===== src/rtl/bram_read_seq_if.sv =====
// bram_read_seq_if: groups the control, BRAM-port and read-data signals of
// the BRAM read sequencer. The slave modport is the sequencer itself, and
// the master modport is its surroundings (controlling FSM, BRAM, consumer).
// The parameters must match those of the bram_read_seq instance it is
// attached to.
interface bram_read_seq_if #(
  parameter int AWIDTH  = 8,
  parameter int DWIDTH  = 32,
  parameter int CNT_BIT = 31
);
  logic               start_i;
  logic [CNT_BIT-1:0] cnt_val_i;
  logic [AWIDTH-1:0]  addr_o;
  logic               ce_o;
  logic               we_o;
  logic [DWIDTH-1:0]  q_i;
  logic [DWIDTH-1:0]  rdata_o;
  logic               rvalid_o;
  logic               read_idle_o;
  logic               read_run_o;
  logic               read_done_o;

  modport slave (
    input  start_i, cnt_val_i, q_i,
    output addr_o, ce_o, we_o, rdata_o, rvalid_o,
           read_idle_o, read_run_o, read_done_o
  );

  modport master (
    output start_i, cnt_val_i, q_i,
    input  addr_o, ce_o, we_o, rdata_o, rvalid_o,
           read_idle_o, read_run_o, read_done_o
  );
endinterface


===== src/rtl/bram_read_seq.sv =====
// bram_read_seq: counter-driven BRAM read sequencer. On an accepted start it
// issues N consecutive read addresses from 0, tracks the BRAM read latency
// with a valid shift register and returns each word on rdata_o/rvalid_o.
// Optional build macro BRAM_OUT_REG_EN: the BRAM output register is enabled,
// so the BRAM latency L is 2 cycles instead of 1. Ports and state encoding
// are the same in both builds.
module bram_read_seq #(
  parameter int AWIDTH  = 8,
  parameter int DWIDTH  = 32,
  parameter int CNT_BIT = 31
) (
  input  logic         clk,
  input  logic         reset_n,
  bram_read_seq_if.slave bus
);

`ifdef BRAM_OUT_REG_EN
  localparam int LAT = 2;
`else
  localparam int LAT = 1;
`endif

  typedef enum logic [1:0] {
    ST_IDLE  = 2'd0,
    ST_RUN   = 2'd1,
    ST_DRAIN = 2'd2,
    ST_DONE  = 2'd3
  } state_e;

  state_e             state_q, state_d;
  logic [CNT_BIT-1:0] cnt_q, cnt_d;     // issues already made in this run
  logic [CNT_BIT-1:0] num_q, num_d;     // requested read count N
  logic [CNT_BIT-1:0] cnt_inc_s;
  logic               issue_s;
  logic [LAT-1:0]     pipe_q, pipe_d;   // ce_o delayed by 1..L cycles
  logic               rvalid_q, rvalid_d;
  logic [DWIDTH-1:0]  rdata_q, rdata_d;

  // Next-state and issue decode; the counter is the read address source.
  always_comb begin
    state_d   = state_q;
    cnt_d     = cnt_q;
    num_d     = num_q;
    issue_s   = 1'b0;
    cnt_inc_s = cnt_q + {{(CNT_BIT-1){1'b0}}, 1'b1};
    case (state_q)
      ST_IDLE: begin
        // A zero-length request is dropped rather than producing a done pulse.
        if (bus.start_i && (bus.cnt_val_i != {CNT_BIT{1'b0}})) begin
          state_d = ST_RUN;
          num_d   = bus.cnt_val_i;
          cnt_d   = {CNT_BIT{1'b0}};
        end else begin
          state_d = ST_IDLE;
        end
      end
      ST_RUN: begin
        issue_s = 1'b1;
        cnt_d   = cnt_inc_s;
        // Termination uses the full-width count, so address wrap is harmless.
        if (cnt_inc_s == num_q) begin
          state_d = ST_DRAIN;
        end else begin
          state_d = ST_RUN;
        end
      end
      ST_DRAIN: begin
        // Pipeline empty means the final beat is on rvalid_o this cycle.
        if (pipe_q == {LAT{1'b0}}) begin
          state_d = ST_DONE;
        end else begin
          state_d = ST_DRAIN;
        end
      end
      ST_DONE: begin
        state_d = ST_IDLE;
      end
      default: begin
        state_d = ST_IDLE;
      end
    endcase
  end

  // Latency tracking: shift the issue flag and capture q_i when it lands.
  always_comb begin
    pipe_d    = pipe_q;
    pipe_d[0] = issue_s;
    for (int i = 1; i < LAT; i++) begin
      pipe_d[i] = pipe_q[i-1];
    end
    rvalid_d = pipe_q[LAT-1];
    if (pipe_q[LAT-1]) begin
      rdata_d = bus.q_i;
    end else begin
      rdata_d = rdata_q;
    end
  end

  // State, counters and read-data pipeline registers.
  always_ff @(posedge clk or negedge reset_n) begin
    if (!reset_n) begin
      state_q  <= ST_IDLE;
      cnt_q    <= {CNT_BIT{1'b0}};
      num_q    <= {CNT_BIT{1'b0}};
      pipe_q   <= {LAT{1'b0}};
      rvalid_q <= 1'b0;
      rdata_q  <= {DWIDTH{1'b0}};
    end else begin
      state_q  <= state_d;
      cnt_q    <= cnt_d;
      num_q    <= num_d;
      pipe_q   <= pipe_d;
      rvalid_q <= rvalid_d;
      rdata_q  <= rdata_d;
    end
  end

  // BRAM port and status outputs decode from registered state only.
  assign bus.ce_o        = issue_s;
  assign bus.addr_o      = issue_s ? cnt_q[AWIDTH-1:0] : {AWIDTH{1'b0}};
  assign bus.we_o        = 1'b0;
  assign bus.rdata_o     = rdata_q;
  assign bus.rvalid_o    = rvalid_q;
  assign bus.read_idle_o = (state_q == ST_IDLE);
  assign bus.read_run_o  = (state_q == ST_RUN) || (state_q == ST_DRAIN);
  assign bus.read_done_o = (state_q == ST_DONE);

endmodule


===== src/flat_wrapper.sv =====
// flat-port wrapper written by rule: the top's interface ports become plain ports
module bram_read_seq_flat 
#(
  parameter int AWIDTH  = 8,
  parameter int DWIDTH  = 32,
  parameter int CNT_BIT = 31
)
  (clk, reset_n, bus_start_i, bus_cnt_val_i, bus_q_i, bus_addr_o, bus_ce_o, bus_we_o, bus_rdata_o, bus_rvalid_o, bus_read_idle_o, bus_read_run_o, bus_read_done_o);
  bram_read_seq_if #(.AWIDTH(AWIDTH), .DWIDTH(DWIDTH), .CNT_BIT(CNT_BIT)) bus_i ();
  input  logic clk;
  input  logic reset_n;
  input wire logic [$bits(bus_i.start_i)-1:0] bus_start_i;
  input wire logic [$bits(bus_i.cnt_val_i)-1:0] bus_cnt_val_i;
  input wire logic [$bits(bus_i.q_i)-1:0] bus_q_i;
  output wire logic [$bits(bus_i.addr_o)-1:0] bus_addr_o;
  output wire logic [$bits(bus_i.ce_o)-1:0] bus_ce_o;
  output wire logic [$bits(bus_i.we_o)-1:0] bus_we_o;
  output wire logic [$bits(bus_i.rdata_o)-1:0] bus_rdata_o;
  output wire logic [$bits(bus_i.rvalid_o)-1:0] bus_rvalid_o;
  output wire logic [$bits(bus_i.read_idle_o)-1:0] bus_read_idle_o;
  output wire logic [$bits(bus_i.read_run_o)-1:0] bus_read_run_o;
  output wire logic [$bits(bus_i.read_done_o)-1:0] bus_read_done_o;
  assign bus_i.start_i = bus_start_i;
  assign bus_i.cnt_val_i = bus_cnt_val_i;
  assign bus_i.q_i = bus_q_i;
  assign bus_addr_o = bus_i.addr_o;
  assign bus_ce_o = bus_i.ce_o;
  assign bus_we_o = bus_i.we_o;
  assign bus_rdata_o = bus_i.rdata_o;
  assign bus_rvalid_o = bus_i.rvalid_o;
  assign bus_read_idle_o = bus_i.read_idle_o;
  assign bus_read_run_o = bus_i.read_run_o;
  assign bus_read_done_o = bus_i.read_done_o;
  bram_read_seq #(.AWIDTH(AWIDTH), .DWIDTH(DWIDTH), .CNT_BIT(CNT_BIT)) u_core (.clk(clk), .reset_n(reset_n), .bus(bus_i));
endmodule

===== config.mk =====
export PLATFORM = asap7
export DESIGN_NAME = bram_read_seq_flat
export DESIGN_NICKNAME = d
export VERILOG_FILES = /design/src/rtl/bram_read_seq_if.sv /design/src/rtl/bram_read_seq.sv /design/src/flat_wrapper.sv
export SDC_FILE = /design/constraint.sdc
export NUM_CORES = 1
export LEC_CHECK = 0
export BUFFER_PORTS_ARGS = -buffer_cell BUFx3_ASAP7_75t_R
export CORE_UTILIZATION = 30
export CORNER = WC
export CTS_CLUSTER_SIZE = 14
export DETAILED_ROUTE_END_ITERATION = 8
export PLACE_DENSITY = 0.48
export SYNTH_ARGS = -nofsm -noshare
export SYNTH_HDL_FRONTEND = slang
export SYNTH_SLANG_ARGS = --single-unit

===== constraint.sdc =====
# times in ps, capacitances in fF
create_clock -name clk -period 684 [get_ports clk]
set_input_delay 136.8 -clock clk [delete_from_list [all_inputs] [get_ports clk]]
set_output_delay 136.8 -clock clk [all_outputs]
set_load 2 [all_outputs]

# == Word-level counts from Yosys, hierarchy flattened ==
# Index checks and enable logic that the tools add are counted.
# totals
n_memories,0
romBits,0
latch_bits,0
ram_bits,0
inputBits,66
ff_bits,98
output_inout_bits,46
word_cells,27
# classes
reduce_logical,7
eq_ne,5
multipliers,0
shifts,0
n_bitwise,0
mux,8
add_sub_neg,1
div,0
order_cmp,0
# ops
op,n
$pmux W31 S2,1
$add A31 B1 Y31 const B,1
$eq A31 B31 Y1,1
$mux W31,1
$reduce_bool A31 Y1,1
$mux W8,1
$pmux W2 S4,1
$eq A2 B2 Y1 const B,2
$reduce_and A2 Y1,2
$mux W1,3
$eq A2 B1 Y1 const B,1
$logic_not A2 Y1,1
$mux W2,1
$ne A2 B1 Y1 const B,1
$reduce_bool A2 Y1,1
$logic_and A1 B1 Y1,1
$logic_or A1 B1 Y1,1

# == Depth between registers and ports, before layout ==
# Gate-level depths: netlist of the first run.
# depth
ltp_word,4
ltp_mapped,11
ltp_nobuf,8

# == Worst setup path before layout of the first run ==
# No wires, ideal clock.
# synth_timing
path_type,reg2reg
from,register u_core.cnt_q[3]
to,register u_core.state_q[1]
path_buffers,2
slack_ps,9.8
period_less_slack_ps,674.2
t_arrival_ps,640.0
required_time_ps,649.7
path_stages_with_launch,11
setup_ps,34.3
cell_sequence,DFFASRHQNx1 BUFx6f OR5x2 OR4x1 BUFx6f OR3x1 XOR2x2 OA222x2 AND5x1 AND5x2 AO21x2
# synth_between
elab_chain_cells,4
# synth_lines
element,line_no,rtl
"start, declared",bram_read_seq.sv:31,"logic [CNT_BIT-1:0] cnt_q, cnt_d;"
"start signal, assigned",bram_read_seq.sv:103,cnt_q <= {CNT_BIT{1'b0}};
"start signal, assigned",bram_read_seq.sv:110,cnt_q <= cnt_d;
$add A31 B1 Y31,bram_read_seq.sv:45,"cnt_inc_s = cnt_q + {{(CNT_BIT-1){1'b0}}, 1'b1};"
$eq A31 B31 Y1,bram_read_seq.sv:61,if (cnt_inc_s == num_q) begin
$mux W2,bram_read_seq.sv:61,
$pmux W2 S4,bram_read_seq.sv:46,case (state_q)
net u_core.state_d[1],bram_read_seq.sv:30,"state_e state_q, state_d;"
"end signal, assigned",bram_read_seq.sv:109,state_q <= state_d;
"end, declared",bram_read_seq.sv:30,
# The timed path passes the listed nets, and every way through them passes these cells.
# A chain may end at the register's enable or synchronous reset.

# == Final worst setup path of the first run ==
# layout_timing
from,register u_core.cnt_q[0]
to,register u_core.state_q[1]
# The elaborated chain is that of the path after synthesis.

==> flow_summary.toml, run 1 <==
[clocking]
clkTransAtPathRegs_ps = 46
cts_sinks = 98
cts_setup_buffers = 0
clockBufferDepth = 2
clk_latency_ps = 99
htree_levels = 3
cts_made_buffers = 9
cts_tree = "done"
cts_hold_buf = 0
root_buffer = "BUFx4"
ctsResizeCount = 0

[finish]
nFillCells = 1351
nets = 855
drive_gt1_share_pct = 34.9
post_layout_nonfiller_instances = 916
antenna_cells = 0
seq_area_sq_um = 37.1
multi_input_area_sq_um = 39.5
stdcell_area_sq_um = 102
area_growth_pct = 22.8

[placement]
place.gp.congestion = 0.577
post-place-ws_ps = 34.1
place_area_sq_um = 99.7
dp.cells = 900
hpwl_mm = 1.56
io_buffers = 110

[synth]
ys_types = 39
syn_area_sq_um = 82.8
synth_comb_area_leader = "simple AND/OR/NAND/NOR gates"
syn_inst = 578
synth-seq-area-share_pct = 44.9
synthSimpleGateAreaFrac_pct = 22.8
syn_area_per_cell_sq_um = 0.143
synth_compound_area_share_pct = 18.6
synth_seq_cells = 98
synthAdderAreaFrac_pct = 0
synth_warnings = 1
synth-xor-area-share_pct = 6.20

[routing]
wl_per_cell_um = 2.22
wl_m2_um = 902
postRouteWirelength_mm = 2.03
wl_m3_um = 918
drtAntennaViolNets = 0
drc = 0
dr.pass1.iters = 5
vias = 6180
drt-initial-drc-count = 158
viasPerCell = 6.75
dr_wl_m4_um = 174

[critical_path]
start_kind = "flop"
cp.arrival_ps = 731
slowest_stage = "DFFASRHQNx1"
cp_max_fo = 6
crit_family = "simple AND/OR/NAND/NOR gates"
path_buf_inv = 0
crit_chain = "OR5x2 > OR4x1 > OR3x1 > XOR2x2 > OA222x2 > AND5x1 > AND5x2 > AO21x2"
end_kind = "flop"
cp_slowest_stage_delay_ps = 101
critPathRequiredTime_ps = 754
path_class = "flop to flop"

[timing]
slew_headroom_pct = 41.7
fin_crit_ps = 660
clock.fmax_mhz = 1510
fin_crit_sh_pct = 96.5
final.setup.tns_ps = 0
slew_violations = 0
finalSetupViolations = 0
setup_ws_ps = 23.8
worstMarginPinSlew_ps = 187
hold_viol_final = 0
finClkSkew_ps = 7.84
whs_ps = 59.7
rsz0062_at_grt = "false"

[job]
maxCapViolations = 0

[floorplan]
ioPinCount = 112
die_area_sq_um = 346
start_util_pct = 30.3
die_h_um = 18.6
core_sq_um = 273
num_rows = 61
die_x_um = 18.6

[pwr]
power_density_mw_per_mm2 = 2070
cellLeakagePower_nw = 1220
ir_worst_vdd_mv = 0.861

[global_routing]
grt_max_degree = 54
grt_pass1_vias = 5642
grt_pass1_wl_mm = 3.10
gr-total-overflow = 0
grt_usage_pct = 7.11

[status]
status = "finished clean"

[worst_hold_path]
hp-class = "primary input to flop"
cells by family (layout without fill, tap and decap cells):
| group | after synthesis | in the layout |
|---|---|---|
| buf+inv | 102 | 221 |
| simple gates | 191 | 191 |
| flops | 98 | 98 |
| xor+xnor | 32 | 32 |
| compound gates | 153 | 153 |
| other cells | 2 | 99 |
area by class of cell:
type	count	area share, %
multi-input combinational	376	38.8
inverter	60	2.61
sequential	98	36.6
tie	99	4.26
clock inverter	2	0.172
tap	122	3.50
timing repair buffer	145	12.3
clock buffer	14	1.75
layer usage:
metal / track usage [%] / part of all wire, % / up-vias
M6: 0 / 0 / 0
M7: 0 / 0 / -
M5: 1.37 / 1.8 / 0
M3: 13.4 / 45 / 346
M1: - / - / 2288
M2: 18.2 / 44 / 3504
M4: 2.07 / 8.6 / 42
layout by cell type, fill, tap and decap left out, types with 4 or more instances in the layout:
master,instances
OA21x2,22
BUFx6f,4
OR4x1,26
AND3x1,23
NAND2x1,11
AO21x1,87
INVx1,58
OR5x1,9
AOI21x1,4
OAI21x1,19
OAI22x1,5
DFFASRHQNx1,98
OR2x2,10
BUFx3,112
TIEHIx1,98
XNOR2x2,22
BUFx2,29
BUFx4,10
OR3x1,20
NOR3x1,6
AO32x1,8
AND2x2,37
NOR2x1,38
XOR2x2,10
per-stage QoR:
step / util [%] / power (mW)
after global placement: 36.5 / 0.130
after global routing: 37.2 / 0.217
after CTS: 37.2 / 0.212
final: 37.2 / 0.210
after detailed placement: 36.5 / 0.130
after floorplan: - / 0.115
flip-flops by register name, summed over array words and instances (netlist names):
| signal | count |
|---|---|
| u_core.pipe_q | 1 |
| u_core.bus.rdata_o | 32 |
| u_core.state_q | 2 |
| u_core.num_q | 31 |
| u_core.bus.rvalid_o | 1 |
| u_core.cnt_q | 31 |
worst reg2reg max path: stages, from the launching register on:
cell and delay, ps:
DFFASRHQNx1 101, OR5x2 94, OR4x1 91, OR3x1 78, XOR2x2 66, OA222x2 50
AND5x1 56, AND5x2 64, AO21x2 33
where the power goes:
part	total, mW	switching (mW)	internal (mW)
sequential	0.103	0.000582	0.102
clock	0.0835	0.0444	0.0391
combinational	0.0237	0.0123	0.0104
final timing paths:
kind / start / endpoint / slack [ps] / cells past startpoint
worst max register to register: u_core.cnt_q[0] / u_core.state_q[1] / 24 / 8
min in group asynchronous: reset_n / u_core.bus.rdata_o[22] / 61 / 1
max in group asynchronous: reset_n / u_core.cnt_q[24] / 448 / 2
worst min-delay path: bus_q_i[24] / u_core.bus.rdata_o[24] / 60 / 2
worst max-delay path: u_core.cnt_q[0] / u_core.state_q[1] / 24 / 8
worst min register to register: u_core.num_q[12] / u_core.num_q[12] / 112 / 2
cells in the mapped netlist (all sizes together):
cell type / count / area (sq um)
NAND2: 11 / 0.962
AO22: 1 / 0.131
DFFASRHQN: 98 / 37.1
OR2: 10 / 0.875
TIEHI: 1 / 0.0437
OR3: 20 / 1.75
AO221: 1 / 0.146
AND2: 37 / 3.24
AND3: 23 / 2.01
OA222: 1 / 0.175
AND4: 1 / 0.102
AND5: 3 / 0.700
OR4: 28 / 2.89
XOR2: 10 / 1.60
OAI21: 19 / 2.22
AOI21: 4 / 0.467
AO21: 88 / 7.71
INV: 60 / 2.62
OAI22: 5 / 0.729
OR5: 10 / 1.18
OA211: 2 / 0.233
AO32: 8 / 0.933
BUF: 42 / 3.47
XNOR2: 22 / 3.53
OA31: 2 / 0.437
NAND3: 2 / 0.321
OA21: 22 / 2.25
NOR3: 8 / 1.55
NOR2: 38 / 3.32
TIELO: 1 / 0.0437
Note: power is estimated with default switching activity, not from simulation.
==> run 2: changes to the inputs <==
--- a/config.mk
+++ b/config.mk
@@ -6,11 +6,11 @@
 export NUM_CORES = 1
 export LEC_CHECK = 0
 export BUFFER_PORTS_ARGS = -buffer_cell BUFx3_ASAP7_75t_R
-export CORE_UTILIZATION = 30
+export CORE_UTILIZATION = 32
 export CORNER = WC
 export CTS_CLUSTER_SIZE = 14
 export DETAILED_ROUTE_END_ITERATION = 8
-export PLACE_DENSITY = 0.48
+export PLACE_DENSITY = 0.51
 export SYNTH_ARGS = -nofsm -noshare
 export SYNTH_HDL_FRONTEND = slang
 export SYNTH_SLANG_ARGS = --single-unit
==> run 2 against run 1 <==
Critical path depth is the same. Fmax grew 1.2%. Via count shrank 0.78%. Wire length shrank 2.8%. Total power shrank 4.9%. Flip-flop and latch count is the same. Sequential power is essentially flat. Sequential share of layout area grew 0.24 points. Register-to-register slack gained 8 ps.
==> flow_summary.toml, run 2 (synthesis results as in run 1) <==
[global_routing]
grt_usage_pct = 7.36
grt_max_degree = 65
grt_pass1_wl_mm = 3.06
grt_pass1_vias = 5697
gr-total-overflow = 0

[critical_path]
end_kind = "flop"
start_kind = "flop"
cp.arrival_ps = 722
path_class = "flop to flop"
cp_max_fo = 7
r2r_start = "u_core.cnt_q[0]"
r2r-end = "u_core.state_q[1]"
r2r_setup_slack_ps = 32
critPathRequiredTime_ps = 753
reg2reg_depth = 8

[routing]
vias = 6132
wl_m3_um = 911
wl_m2_um = 862
viasPerCell = 6.72
drt-initial-drc-count = 146
drtAntennaViolNets = 0
wl_per_cell_um = 2.17
dr_wl_m4_um = 169
dr.pass1.iters = 3
postRouteWirelength_mm = 1.98
drc = 0

[placement]
place.gp.congestion = 0.570
dp.cells = 896
place_area_sq_um = 99.3
io_buffers = 110
post-place-ws_ps = 37.6
hpwl_mm = 1.50

[finish]
area_growth_pct = 22.0
stdcell_area_sq_um = 101
nFillCells = 1251
largest_reg_flops = 32
nets = 855
post_layout_nonfiller_instances = 912
antenna_cells = 0
final_common_cell = "BUFx3"
drive_gt1_share_pct = 34.9
final_cell_mix = "113 x BUFx3, 98 x DFFASRHQNx1, 98 x TIEHIx1"

[pwr]
total_power_uw = 200
ir_worst_vdd_mv = 0.645
cellLeakagePower_nw = 1200
power_density_mw_per_mm2 = 1980

[floorplan]
start_util_pct = 32.4
die_area_sq_um = 327
num_rows = 59
die_h_um = 18.1
die_x_um = 18.1
core_sq_um = 255
ioPinCount = 112

[clocking]
clkTransAtPathRegs_ps = 44
root_buffer = "BUFx4"
cts_sinks = 98
cts_tree = "done"
clockBufferDepth = 2
cts_setup_buffers = 0
ctsResizeCount = 0
clk_latency_ps = 96
htree_levels = 3
cts_made_buffers = 9
cts_hold_buf = 0

[timing]
fin_crit_sh_pct = 95.4
finalSetupViolations = 0
clock.fmax_mhz = 1530
final.setup.tns_ps = 0
slew_headroom_pct = 19.8
setup_ws_ps = 31.6
worstMarginPinSlew_ps = 257
rsz0062_at_grt = "false"
hold_viol_final = 0
fin_crit_ps = 652
finClkSkew_ps = 7.37
slew_violations = 0

[job]
maxCapViolations = 0

[worst_hold_path]
hold_depth = 2
min_from = "bus_q_i[23]"
hold_path_end = "u_core.bus.rdata_o[23]"
hp-class = "primary input to flop"

[status]
status = "finished clean"
==> run 2: power by group <==
part           total (mW)  internal (mW)  switching, mW
sequential          0.103          0.102       0.000589
clock              0.0735         0.0287         0.0448
combinational      0.0236         0.0104         0.0123
==> run 2: layout make-up <==
type,count,area (sq um),area share (%)
multi-input combinational,376,39.5,39.1
tie,99,4.33,4.29
clock inverter,3,0.277,0.274
clock buffer,13,1.34,1.33
tap,118,3.44,3.41
timing repair buffer,145,12.3,12.2
inverter,60,2.65,2.63
sequential,98,37.1,36.8
==> run 2: critical path, cell delays in order, from the launching register on <==
cell         delay (ps)
DFFASRHQNx1          99
OR5x2                94
OR4x1                88
OR3x1                73
XOR2x2               66
OA222x2              50
AND5x1               55
AND5x2               65
AO21x2               34
==> run 2: worst max-delay path by stage <==
| stage | start | end |
|---|---|---|
| after floorplan | u_core.cnt_q[3] | u_core.state_q[1] |
| after global placement | u_core.cnt_q[0] | u_core.state_q[1] |
| after detailed placement | u_core.cnt_q[0] | u_core.state_q[1] |
| after CTS | u_core.cnt_q[0] | u_core.state_q[1] |
| after global routing | u_core.cnt_q[0] | u_core.state_q[1] |
| final | u_core.cnt_q[0] | u_core.state_q[1] |
==> run 2: through the flow <==
step	hold WS (ps)	utilization [%]
after global placement	109	38.9
after floorplan	95.5	-
final	60.3	39.5
after global routing	50.3	39.5
after CTS	54.5	39.5
after detailed placement	112	38.9
==> run 2: per-layer routing <==
metal  track usage (%)  vias to the layer above
M3                14.0                      306
M5                1.67                        2
M4                2.14                       27
M1                   -                     2288
M2                18.4                     3509
M6                   0                        0
M7                   0                        -
==> run 3: changes to the inputs <==
--- a/config.mk
+++ b/config.mk
@@ -6,10 +6,12 @@
 export NUM_CORES = 1
 export LEC_CHECK = 0
 export BUFFER_PORTS_ARGS = -buffer_cell BUFx3_ASAP7_75t_R
+export CORE_ASPECT_RATIO = 1.4
 export CORE_UTILIZATION = 32
 export CORNER = WC
 export CTS_CLUSTER_SIZE = 14
 export DETAILED_ROUTE_END_ITERATION = 8
+export MAX_ROUTING_LAYER = M5
 export PLACE_DENSITY = 0.51
 export SYNTH_ARGS = -nofsm -noshare
 export SYNTH_HDL_FRONTEND = slang
==> run 3 against run 2 <==
Cell count up 2.7%. Non-clock buffer count grew 3. Global-route usage up 2.5 points. Via count is 1.5% lower. Core utilization rose by 0.33 points. Cell area is 1.1% higher. Flip-flop and latch count unchanged. Critical path type unchanged. Largest power group unchanged. Register-to-register slack got worse by 16 ps. Combinational power about the same. Clock-buffer cell count did not move. Largest cell class unchanged. Sequential share of layout area shrank 0.40 points.
==> flow_summary.toml, run 3 (synthesis results as in run 1) <==
[timing]
slew_violations = 0
rsz0062_at_grt = "false"
slew_headroom_pct = 39.1
clock.fmax_mhz = 1500
finalSetupViolations = 0
hold_viol_final = 0
final.setup.tns_ps = 0
fin_crit_ps = 669
worstMarginPinSlew_ps = 195
setup_ws_ps = 15.3
fin_crit_sh_pct = 97.8
finClkSkew_ps = 8.75

[global_routing]
m2_usage_pct = 16.3
grt_pass1_wl_mm = 3.10
gr-total-overflow = 0
grt_usage_pct = 9.85
use_m3_pct = 16.3
grt_max_degree = 52
grt_pass1_vias = 5771
globalRoute.busiestLayer = "M2"
gr-usage-m4_pct = 1.65

[pwr]
cellLeakagePower_nw = 1210
power_density_mw_per_mm2 = 2010
ir_worst_vdd_mv = 0.900

[routing]
wl_m2_um = 782
drtAntennaViolNets = 0
vias = 6037
postRouteWirelength_mm = 2.02
wl_per_cell_um = 2.16
drc = 0
wl_m3_mm = 1.06
drt-initial-drc-count = 71
dr.pass1.iters = 3
dr_wl_m4_um = 116
viasPerCell = 6.44

[finish]
area_growth_pct = 23.3
final_common_cell = "BUFx3"
final_cell_mix = "111 x BUFx3, 98 x DFFASRHQNx1, 98 x TIEHIx1"
drive_gt1_share_pct = 35.1
antenna_cells = 0
largest_reg_flops = 32
nFillCells = 1272
nets = 858

[floorplan]
num_rows = 70
die_h_um = 21.0
ioPinCount = 112
core_sq_um = 256
die_x_um = 15.6
die_area_sq_um = 328
start_util_pct = 32.3

[clocking]
root_buffer = "BUFx4"
clockBufferDepth = 2
cts_tree = "done"
clkTransAtPathRegs_ps = 47
clk_latency_ps = 100
cts_made_buffers = 9
htree_levels = 3
cts_sinks = 98
cts_hold_buf = 0

[status]
status = "finished clean"

[worst_hold_path]
hp-class = "primary input to flop"

[critical_path]
path_buf_inv = 1
cp_slowest_stage_delay_ps = 98
start_kind = "flop"
crit_chain = "OR5x2 > OR4x1 > BUFx4f > NOR3x1 > OA21x2 > OA222x2 > AND5x1 > AND5x2 > AO21x2"
cp_max_fo = 13
end_kind = "flop"
path_class = "flop to flop"
cp.arrival_ps = 739
slowest_stage = "DFFASRHQNx1"
crit_family = "simple AND/OR/NAND/NOR gates"
critPathRequiredTime_ps = 755

[placement]
hpwl_mm = 1.59
place.gp.congestion = 0.666
post-place-ws_ps = 20.1
io_buffers = 110

[job]
maxCapViolations = 0
==> run 3: changes by cell type in the layout (fill, tap and decap cells not counted), sizes merged <==
| cell | delta |
|---|---|
| BUF | +3 |
==> run 3: power by group <==
part           switching [mW]  leakage (nW)  internal, mW
registers            0.000598           252         0.102
logic                  0.0122           929        0.0103
clock network          0.0442          31.1        0.0347
total                  0.0570          1210         0.147
==> run 3: final cells by class <==
type,count,area [sq um],area share (%)
sequential,98,37.1,36.4
clock buffer,13,1.57,1.54
clock inverter,3,0.233,0.229
multi-input combinational,376,39.5,38.7
inverter,60,2.65,2.60
timing repair buffer,148,12.6,12.3
tie,99,4.33,4.24
tap,140,4.08,4.00
==> run 3: per-stage QoR <==
stage                     hold slack, ps  total power, mW  utilization, %  instance area, sq um  std cells
after floorplan                     95.5            0.115               -                  87.0        675
final                               57.4            0.205            39.8                   102        937
after CTS                           52.1            0.208            39.8                   102        937
after global routing                47.4            0.213            39.8                   102        937
after detailed placement             110            0.129            39.1                   100        921
after global placement               111            0.129            39.1                   100        921
==> run 3: timing repair <==
item                       4_1_cts  5_1_grt
resized for setup                0        1
setup endpoints to repair        0        1
setup buffers                    0        0
==> run 3: routing by layer <==
metal	part of all wire [%]	up-vias
M4	5.7	46
M5	3.1	0
M3	52	297
M6	0	0
M1	-	2295
M7	0	-
M2	39	3399
==> run 3: worst register-to-register path: cells and delay by family, from the launching register on <==
family | cells | stage delay, ps
simple gates | 5 | 352
compound gates | 3 | 126
flops | 1 | 98
buf+inv | 1 | 66
==> run 3: worst paths after layout <==
path                                    from                endpoint  slack [ps]  depth (start not counted)
setup reg to reg             u_core.cnt_q[0]       u_core.state_q[1]          15                          9
hold reg to reg             u_core.num_q[12]        u_core.num_q[12]         110                          2
setup / recovery             u_core.cnt_q[0]       u_core.state_q[1]          15                          9
hold / removal             bus_cnt_val_i[30]        u_core.num_q[30]          57                          2
max in group asynchronous            reset_n        u_core.cnt_q[24]         441                          2
min in group asynchronous            reset_n  u_core.bus.rdata_o[29]          66                          1
